[src/rtl/regfile_mp.sv]
// regfile_mp: parametrised multi-read-port register file with bulk-clear sweep; define REGFILE_BYPASS_EN for write-first bypass
module regfile_mp #(
  parameter int DATA_W   = 32,
  parameter int ADDR_W   = 5,
  parameter int NUM_RD   = 2,
  parameter int ZERO_REG = 1
) (
  input  logic                     CLK,
  input  logic                     Reset,
  input  logic                     RegWr,
  input  logic [ADDR_W-1:0]        Rw,
  input  logic [DATA_W-1:0]        busW,
  input  logic [NUM_RD*ADDR_W-1:0] Ra,
  output logic [NUM_RD*DATA_W-1:0] busA,
  input  logic                     Clr,
  output logic                     Busy
);
  localparam int DEPTH = 2**ADDR_W;
  typedef enum logic {IDLE, SWEEP} state_t;
  state_t state, state_nxt;
  logic [ADDR_W-1:0] cnt, cnt_nxt;
  logic [DATA_W-1:0] mem [DEPTH];
  logic wr_ok;
  assign Busy  = state == SWEEP;
  assign wr_ok = state == IDLE && RegWr && !(ZERO_REG != 0 && Rw == '0);
  // state, sweep counter and array updates; reset clears everything and aborts a sweep
  always_ff @(posedge CLK) begin
    if (Reset) begin
      state <= IDLE;
      cnt   <= '0;
      for (int i = 0; i < DEPTH; i++) mem[i] <= '0;
    end else begin
      state <= state_nxt;
      cnt   <= cnt_nxt;
      if (wr_ok) mem[Rw] <= busW;
      if (state == SWEEP) mem[cnt] <= '0;
    end
  end
  // sweep sequencing: Clr starts from entry 0, exit on the edge that clears the last entry
  always_comb begin
    state_nxt = state;
    cnt_nxt   = cnt;
    if (state == IDLE && Clr) begin
      state_nxt = SWEEP;
      cnt_nxt   = '0;
    end else if (state == SWEEP) begin
      cnt_nxt   = cnt + 1'b1;
      state_nxt = &cnt ? IDLE : SWEEP;
    end
  end
  for (genvar g = 0; g < NUM_RD; g++) begin : g_rd
    logic [ADDR_W-1:0] a;
    logic              z;
    logic              byp;
    assign a = Ra[g*ADDR_W +: ADDR_W];
    assign z = Reset || Busy || (ZERO_REG != 0 && a == '0);
`ifdef REGFILE_BYPASS_EN
    assign byp = state == IDLE && RegWr && Rw == a;
`else
    assign byp = 1'b0;
`endif
    assign busA[g*DATA_W +: DATA_W] = z ? '0 : byp ? busW : mem[a];
  end
endmodule

[config.mk]
export PLATFORM = asap7
export DESIGN_NAME = regfile_mp
export DESIGN_NICKNAME = d
export VERILOG_FILES = /design/src/rtl/regfile_mp.sv
export SDC_FILE = /design/constraint.sdc
export NUM_CORES = 2
export LEC_CHECK = 0
export ABC_AREA = 0
export ABC_CLOCK_PERIOD_IN_PS = 280
export BUFFER_PORTS_ARGS = -buffer_cell BUFx2_ASAP7_75t_R
export CAP_MARGIN = 40
export CORE_MARGIN = 0.5
export CORE_UTILIZATION = 58
export CORNER = TC
export CTS_BUF_LIST = BUFx4_ASAP7_75t_R BUFx8_ASAP7_75t_R
export CTS_CLUSTER_SIZE = 40
export DETAILED_ROUTE_END_ITERATION = 10
export PLACE_DENSITY = 0.8
export SYNTH_ARGS = -nofsm -noshare
export SYNTH_HDL_FRONTEND = slang
export SYNTH_SLANG_ARGS = --single-unit
[constraint.sdc]
# times in ps, capacitances in fF
create_clock -name CLK -period 280 [get_ports CLK]
set_clock_uncertainty 10 [all_clocks]
set_input_delay 28 -clock CLK [delete_from_list [all_inputs] [get_ports CLK]]
set_output_delay 28 -clock CLK [all_outputs]
set_load 1 [all_outputs]
[asap7_excerpts/config.mk]
# Some lines of asap7/config.mk
# The design's config.mk overrides what is set with ?=.
export DONT_USE_CELLS          = *x1p*_ASAP7* *xp*_ASAP7*
export DONT_USE_CELLS          += SDF* ICG*
export MIN_ROUTING_LAYER       ?= M2
export MIN_CLK_ROUTING_LAYER   ?= M4
export MAX_ROUTING_LAYER       ?= M7
[asap7_excerpts/tech.lef]
# Some lines of asap7/lef/asap7_tech_1x_201209.lef
LAYER M1
  TYPE ROUTING ;
  DIRECTION VERTICAL ;
  PITCH 0.036 ;
  WIDTH 0.018 ;
END M1
LAYER M2
  TYPE ROUTING ;
  DIRECTION HORIZONTAL ;
  WIDTH 0.018 ;
  PITCH 0.045 0.036 ;
END M2
LAYER M3
  TYPE ROUTING ;
  DIRECTION VERTICAL ;
  PITCH 0.036 ;
  WIDTH 0.018 ;
END M3
LAYER M4
  TYPE ROUTING ;
  DIRECTION HORIZONTAL ;
  PITCH 0.048 ;
  WIDTH 0.024 ;
END M4
LAYER M5
  TYPE ROUTING ;
  DIRECTION VERTICAL ;
  PITCH 0.048 ;
  WIDTH 0.024 ;
END M5
LAYER M6
  TYPE ROUTING ;
  DIRECTION HORIZONTAL ;
  PITCH 0.064 ;
  WIDTH 0.032 ;
END M6
LAYER M7
  TYPE ROUTING ;
  DIRECTION VERTICAL ;
  PITCH 0.064 ;
  WIDTH 0.032 ;
  TYPE ROUTING ;
  DIRECTION VERTICAL ;
END M7
# Some lines of asap7/lef/asap7sc7p5t_28_R_1x_220121a.lef
SITE asap7sc7p5t
  CLASS CORE ;
  SIZE 0.054 BY 0.270 ;
END asap7sc7p5t
[asap7_excerpts/setRC.tcl]
# Some lines of asap7/setRC.tcl
# Resistance in kohm and capacitance in fF, per um of wire. Final timing uses extracted values instead.
set_layer_rc -layer M2 -resistance 4.62311E-02 -capacitance 1.84542E-01
set_layer_rc -layer M3 -resistance 3.63251E-02 -capacitance 1.53955E-01
set_layer_rc -layer M4 -resistance 2.03083E-02 -capacitance 1.89434E-01
set_layer_rc -layer M5 -resistance 1.93005E-02 -capacitance 1.71593E-01
set_layer_rc -layer M6 -resistance 1.18619E-02 -capacitance 1.76146E-01
set_layer_rc -layer M7 -resistance 1.25311E-02 -capacitance 1.47030E-01
set_wire_rc -signal -resistance 3.23151E-02 -capacitance 1.73323E-01
set_wire_rc -clock -resistance 5.13971E-02 -capacitance 1.44549E-01
[asap7_excerpts/cells.lib]
/* Parts of the Liberty data used for synthesis and timing (excerpt, values as in the source).
   Cells: for some kinds of gate, the type with the most instances after synthesis. It also covers
   part of the worst setup path after layout. Some of that path's arcs have their delay table, in
   full. The other tables are samples, cut to their first index points. All files have the units and
   conditions of the first. Other cells, attributes and tables are omitted. */
/* asap7/lib/NLDM/asap7sc7p5t_INVBUF_RVT_TT_nldm_220122.lib.gz */
library (asap7sc7p5t_INVBUF_RVT_TT_nldm_211120) {
  delay_model : table_lookup;
  capacitive_load_unit (1,ff);
  leakage_power_unit : "1pW";
  time_unit : "1ps";
  voltage_unit : "1V";
  input_threshold_pct_fall : 50;
  input_threshold_pct_rise : 50;
  nom_temperature : 25;
  nom_voltage : 0.7;
  output_threshold_pct_fall : 50;
  output_threshold_pct_rise : 50;
  slew_lower_threshold_pct_fall : 10;
  slew_lower_threshold_pct_rise : 10;
  slew_upper_threshold_pct_fall : 90;
  slew_upper_threshold_pct_rise : 90;
  operating_conditions (PVT_0P7V_25C) {
    process : 1;
    temperature : 25;
    voltage : 0.7;
  }
  lu_table_template (delay_template_7x7_x1) {
    variable_1 : input_net_transition;
    variable_2 : total_output_net_capacitance;
  }
  cell (BUFx6f_ASAP7_75t_R) {
    area : 0.1458;
    pin (Y) {
      direction : output;
      function : "A";
      timing () {
        related_pin : "A";
        timing_sense : positive_unate;
        timing_type : combinational;
        cell_fall (delay_template_7x7_x1) {
          index_1 ("5, 10, 20, 40, 80, 160, 320");
          index_2 ("2.88, 5.76, 11.52, 23.04, 46.08, 92.16, 184.32");
          values ( \
            "15.8558, 18.1043, 21.8641, 28.5753, 41.4033, 66.7055, 117.228", \
            "17.6858, 19.9362, 23.7036, 30.4251, 43.2495, 68.5685, 119.083", \
            "21.2604, 23.4789, 27.2467, 33.9522, 46.7578, 72.028, 122.543", \
            "27.2737, 29.6023, 33.501, 40.2615, 53.0502, 78.4474, 128.971", \
            "35.5785, 38.1133, 42.1747, 49.1103, 61.9839, 87.2891, 137.748", \
            "46.8189, 49.6562, 54.0969, 61.3466, 74.2953, 99.6163, 150.213", \
            "62.2754, 65.5446, 70.569, 78.3292, 91.6669, 116.761, 167" \
          );
        }
      }
    }
    pin (A) {
      direction : input;
      capacitance : 1.20287;
    }
  }
}
/* asap7/lib/NLDM/asap7sc7p5t_OA_RVT_TT_nldm_211120.lib.gz */
library (asap7sc7p5t_OA_RVT_TT_nldm_211120) {
  lu_table_template (delay_template_7x7_x1) {
    variable_1 : input_net_transition;
    variable_2 : total_output_net_capacitance;
  }
  power_lut_template (power_template_7x7_x1) {
    variable_1 : input_transition_time;
    variable_2 : total_output_net_capacitance;
  }
  cell (OA21x2_ASAP7_75t_R) {
    area : 0.10206;
    pin (Y) {
      direction : output;
      function : "(A1 * B) + (A2 * B)";
      timing () {
        related_pin : "A2";
        timing_sense : positive_unate;
        timing_type : combinational;
        cell_fall (delay_template_7x7_x1) {
          index_1 ("5, 10, 20, 40, 80, 160, 320");
          index_2 ("1.44, 2.88, 5.76, 11.52, 23.04, 46.08, 92.16");
          values ( \
            "23.7496, 27.2029, 32.9431, 43.0255, 62.0723, 99.6304, 174.522", \
            "25.1128, 28.5773, 34.3032, 44.415, 63.4473, 101.005, 175.893", \
            "28.2634, 31.7266, 37.4671, 47.5623, 66.6215, 104.268, 179.098", \
            "34.282, 37.7652, 43.53, 53.5663, 72.6427, 110.264, 185.039", \
            "42.9291, 46.6267, 52.5942, 62.9456, 82.053, 119.585, 194.456", \
            "55.0393, 59.0121, 65.3016, 75.7632, 95.0174, 132.842, 207.39", \
            "71.4792, 75.9554, 82.7653, 93.5677, 112.82, 150.28, 225.441" \
          );
        }
      }
    }
    pin (A1) {
      direction : input;
      capacitance : 0.554684;
    }
    pin (A2) {
      direction : input;
      capacitance : 0.584891;
    }
    pin (B) {
      direction : input;
      capacitance : 0.572654;
    }
  }
  cell (OAI21x1_ASAP7_75t_R) {
    area : 0.11664;
    leakage_power () {
      value : 140.085;
    }
    pin (Y) {
      direction : output;
      function : "(!A1 * !A2) + (!B)";
      internal_power () {
        related_pin : "B";
        when : "(!A1 * A2)";
        rise_power (power_template_7x7_x1) {
          index_1 ("5, 10");
          index_2 ("0.72, 1.44, 2.88");
          values ( \
            "0.340016, 0.343668, 0.349536", \
            "0.330112, 0.336726, 0.33913" \
          );
        }
      }
    }
    pin (A1) {
      direction : input;
      capacitance : 1.1124;
    }
    pin (A2) {
      direction : input;
      capacitance : 0.952497;
    }
    pin (B) {
      direction : input;
      capacitance : 1.25069;
    }
  }
}
/* asap7/lib/NLDM/asap7sc7p5t_SEQ_RVT_TT_nldm_220123.lib */
library (asap7sc7p5t_SEQ_RVT_TT_nldm_220123) {
  power_lut_template (passive_power_template_7x1) {
    variable_1 : input_transition_time;
  }
  cell (DFFHQNx1_ASAP7_75t_R) {
    area : 0.2916;
    leakage_power () {
      value : 229.737;
    }
    pin (QN) {
      direction : output;
      function : "IQN";
    }
    pin (CLK) {
      direction : input;
      capacitance : 0.474736;
      internal_power () {
        when : "(!D * !QN)";
        fall_power (passive_power_template_7x1) {
          index_1 ("5, 10, 20");
          values ( \
            "0.573837, 0.570405, 0.564506" \
          );
        }
      }
    }
    pin (D) {
      direction : input;
      capacitance : 0.558822;
    }
    ff (IQN,IQNN) {
      clocked_on : "CLK";
      next_state : "!D";
    }
  }
}
/* asap7/lib/NLDM/asap7sc7p5t_SIMPLE_RVT_TT_nldm_211120.lib.gz */
library (asap7sc7p5t_SIMPLE_RVT_TT_nldm_211120) {
  cell (NAND2x1_ASAP7_75t_R) {
    area : 0.08748;
    leakage_power () {
      value : 91.2355;
    }
    pin (Y) {
      direction : output;
      function : "(!A) + (!B)";
    }
    pin (A) {
      direction : input;
      capacitance : 0.990183;
    }
    pin (B) {
      direction : input;
      capacitance : 0.990331;
    }
  }
  cell (OR3x1_ASAP7_75t_R) {
    area : 0.08748;
    leakage_power () {
      value : 98.7865;
    }
    pin (Y) {
      direction : output;
      function : "(A) + (B) + (C)";
    }
    pin (A) {
      direction : input;
      capacitance : 0.591509;
    }
    pin (B) {
      direction : input;
      capacitance : 0.553062;
    }
    pin (C) {
      direction : input;
      capacitance : 0.553348;
    }
  }
}
# [Cells and area after synthesis, for the excerpt's cell types]
[synth_cells_by_type] cell="DFFHQNx1" n=1030 total_area_um2=300.348
[synth_cells_by_type] cell="OAI21x1" n=1007 total_area_um2=117.456
[synth_cells_by_type] cell="NAND2x1" n=982 total_area_um2=85.905
[synth_cells_by_type] cell="OR3x1" n=733 total_area_um2=64.123
[synth_cells_by_type] cell="OA21x2" n=562 total_area_um2=57.358
[synth_cells_by_type] cell="BUFx6f" n=32 total_area_um2=4.666
[synth_cells_by_type] cell="other types (26)" n=3009 total_area_um2=265.648
[synth_cells_by_type] cell="total" n=7355 total_area_um2=895.504

# [Worst setup path after layout, arc by arc]
# Extracted parasitics: loads include the wires, and delays are computed at the effective capacitance, not at the whole load.
[layout_launch] path_type="flip-flop to output port" launch_clk_at_ps=104.6
[layout_arcs] cell="DFFHQNx1" arc="CLK -> QN" edge_in_out="rise -> fall" input_wire_delay_ps=0.0 input_transition_ps=15.9 load_cap_fF=3.05 cell_delay_ps=63.2 t_out_ps=167.8
[layout_arcs] cell="BUFx6f" arc="A -> Y" edge_in_out="fall -> fall" input_wire_delay_ps=0.5 input_transition_ps=36.7 load_cap_fF=1.98 cell_delay_ps=25.5 t_out_ps=193.9
[layout_arcs] cell="BUFx6f" arc="A -> Y" edge_in_out="fall -> fall" input_wire_delay_ps=0.1 input_transition_ps=7.9 load_cap_fF=1.91 cell_delay_ps=16.1 t_out_ps=210.2
[layout_arcs] cell="AND2x4" arc="A -> Y" edge_in_out="fall -> fall" input_wire_delay_ps=0.1 input_transition_ps=6.7 load_cap_fF=6.00 cell_delay_ps=22.4 t_out_ps=232.7
[layout_arcs] cell="AND3x4" arc="B -> Y" edge_in_out="fall -> fall" input_wire_delay_ps=2.0 input_transition_ps=17.0 load_cap_fF=3.64 cell_delay_ps=30.7 t_out_ps=265.3
[layout_arcs] cell="BUFx6f" arc="A -> Y" edge_in_out="fall -> fall" input_wire_delay_ps=0.2 input_transition_ps=13.5 load_cap_fF=13.17 cell_delay_ps=21.1 t_out_ps=286.6
[layout_arcs] cell="AO32x1" arc="B1 -> Y" edge_in_out="fall -> fall" input_wire_delay_ps=11.3 input_transition_ps=40.8 load_cap_fF=1.84 cell_delay_ps=44.1 t_out_ps=342.0
[layout_arcs] cell="OA21x2" arc="A2 -> Y" edge_in_out="fall -> fall" input_wire_delay_ps=0.4 input_transition_ps=19.7 load_cap_fF=3.03 cell_delay_ps=31.6 t_out_ps=374.0
[layout_arcs] cell="BUFx2" arc="A -> Y" edge_in_out="fall -> fall" input_wire_delay_ps=0.9 input_transition_ps=17.6 load_cap_fF=1.46 cell_delay_ps=22.9 t_out_ps=397.8
[layout_path_end] arrival_ps=398.0 t_required_ps=242.0 path_slack_ps=-156.0

==> impl_metrics.ini <==
[status]
status = finished, violations left
violations = max-slew violations, negative setup slack

[detailed_routing]
drt_iter0_drc = 2546
route.m3.wl_um = 14420
viasPerCell = 9.346
wl_m4_um = 6424
via_count = 78880
highest_layer = M7
final_antenna_net_count = 0
routed_wl_um = 30600
drtPass1Iterations = 5
drt-m2-wl_um = 7767
drcViolationCount = 0
post_drt_wl_per_cell_um = 3.626

[cts]
cts_buffers = 121
clk_latency_ps = 105
cts.sinks = 1030
cts_tree = done
cts_root_buf = BUFx8
path_clk_slew_ps = 16
cts_buffer_depth = 3
htreeDepth = 3

[critical_path]
end_kind = primary output
crit_path_end = busA[54]
r2r-end = mem[0][2]
worstPathArrival_ps = 398
setup.worst_path.start = Busy
r2r_cells = 12
critical_path_required_ps = 242
crit_path_max_fanout = 11
start_kind = register
rr_startpoint = Busy
rrSetupSlack_ps = -130
critPathKind = reg -> out

[final_layout]
final_nets = 8033
antenna_cells = 0
final_cell_mix = DFFHQNx1, OAI21x1, NAND2x1, OA211x2, OR3x1
layout-drive-gt1-share_pct = 39.13
final_util_pct = 66.45
mostFrequentLayoutCell = DFFHQNx1
syn2layout_area_growth_pct = 13.90

[synth]
syn_inst = 7355
ys_types = 32
synth_warnings = 1
syn_area_um2 = 895.5
synth_fp_nets = 7406
synth_area_per_cell_um2 = 0.1218
yosysSeqAreaShare_pct = 33.54
ys_seq_elements = 1030

[placed_design]
gp_congestion = 0.6613
dp_hpwl_um = 20880
place.port_buffers = 115
dp_slack_ps = -92.83

[power]
ir_drop_mv = 5.401
leakagePower_nw = 1106
power_density_mw_per_mm2 = 9951

[floorplan]
start_util_pct = 58.35
boundaryPins = 116
dieArea_mm2 = 0.001624
die_y_um = 40.29
die_w_um = 40.29
design.core.area_mm2 = 0.001535
row_count = 145

[grt]
grt-ovfl-total = 0
gr-usage-all-layers_pct = 21.90
grt_pass1_wl_um = 42420
grt_max_degree = 156
grt_pass1_vias = 67280

[sta]
whs_ps = 7.146
worst_slack_ps = -156.0
worstMarginPinSlew_ps = 336.8
rsz0062_at_grt = yes
period_share_pct = 155.7
min_period_ps = 436.0
setup_tns_ps = -106540
finalSetupViolCount = 1090
maxSlewViolCount = 24
max_freq_mhz = 2294
hold_viol_final = 0
max_slew_margin_pct = -5.247

[flow_run]
max-cap-violations = 0

[hold_path]
hold_path_class = in -> reg
-- metrics by stage --
stage                     cell area (um^2)  power, mW  cells
after CTS                             1018      10.05   8429
after global routing                  1020      10.27   8439
after floorplan                      903.5      5.873   7355
after detailed placement             968.0      6.348   8089
final                                 1020      10.15   8439
after global placement               968.0      6.332   8089
-- cells by family after synthesis --
logic type	Yosys count	synth area share (%)
DFF	1030	33.54
buffers and inverters	1368	9.870
xor gates and xnor gates	1	0.01791
AOI/OAI and AO/OA	2697	33.87
and+or+nand+nor	2259	22.70
-- worst max-delay path, cell delays in order, from the launching register on --
cell and delay [ps]:
DFFHQNx1 63, BUFx6f 26, BUFx6f 16, AND2x4 22, AND3x4 31, BUFx6f 21, AO32x1 44, OA21x2 32
BUFx2 23
-- final cells by class --
cell class              count  area (um^2)
inverters                 580        25.57
flip-flops and latches   1030        300.3
multi-input cells        4959        509.0
well taps                 363        10.59
fillers                  7301        514.9
clock inverters            26        1.706
clock buffers             191        31.45
repair buffers           1290        141.3
-- how the worst min path moves through the flow --
stage	slack, ps	cells after the start	from	endpoint
floorplan	35	2	Clr	cnt[2]
global placement	44	1	mem[0][21]	mem[0][21]
detailed placement	44	1	mem[0][23]	mem[0][23]
CTS	0.3	4	busW[27]	mem[2][27]
global route	3	6	busW[9]	mem[23][9]
finish	7	4	busW[30]	mem[16][30]
-- report_power, final --
part	internal (mW)	total (mW)	switching [mW]
Sequential	4.48	4.53	0.0561
Combinational	0.770	1.79	1.02
Clock	2.16	3.83	1.66
Total	7.41	10.1	2.74
-- routing by layer --
metal | up-vias | global-route usage, %
M7 | - | 0.2796
M6 | 15 | 0.2448
M5 | 81 | 7.903
M4 | 1321 | 9.566
M3 | 8795 | 44.33
M2 | 41610 | 45.16
M1 | 27050 | -
-- sequential cells by signal, summed over array words and instances (netlist names) --
name	cells
cnt	5
Busy	1
mem	1024
-- Yosys cell counts --
master / n / area (um^2)
OA21x2: 562 / 57.36
OR3x1: 733 / 64.12
BUFx6f: 32 / 4.666
AND3x1: 63 / 5.511
AND2x4: 1 / 0.1458
OA211x2: 877 / 102.3
AO21x1: 145 / 12.68
AO32x1: 71 / 8.281
AO222x2: 6 / 1.050
BUFx4f: 17 / 1.983
BUFx2: 656 / 47.82
AOI21x1: 6 / 0.6998
BUFx12f: 7 / 1.837
OA33x2: 3 / 0.4374
AOI22x1: 10 / 1.458
BUFx5: 2 / 0.2333
INVx1: 580 / 25.37
XOR2x2: 1 / 0.1604
NAND2x2: 35 / 5.103
NAND2x1: 982 / 85.91
OR5x1: 27 / 3.149
OAI21x1: 1007 / 117.5
OR2x2: 25 / 2.187
DFFHQNx1: 1030 / 300.3
AND4x1: 34 / 3.470
AND2x2: 91 / 7.961
NOR2x1: 123 / 10.76
OR4x1: 143 / 14.59
AO33x2: 6 / 0.8748
AND3x4: 2 / 0.4082
AOI211x1: 4 / 0.6998
BUFx3: 74 / 6.474
-- repair_timing --
item / CTS / global route
gates cloned: 16 / 3
setup buffers: 20 / 10
pin swaps: 65 / 23
resized for setup: 179 / 14
hold endpoints to repair: 995 / 0
hold buffers: 87 / 0
endpoints found under the setup margin: 1090 / 1090
Note: power is estimated with default switching activity, not from simulation.
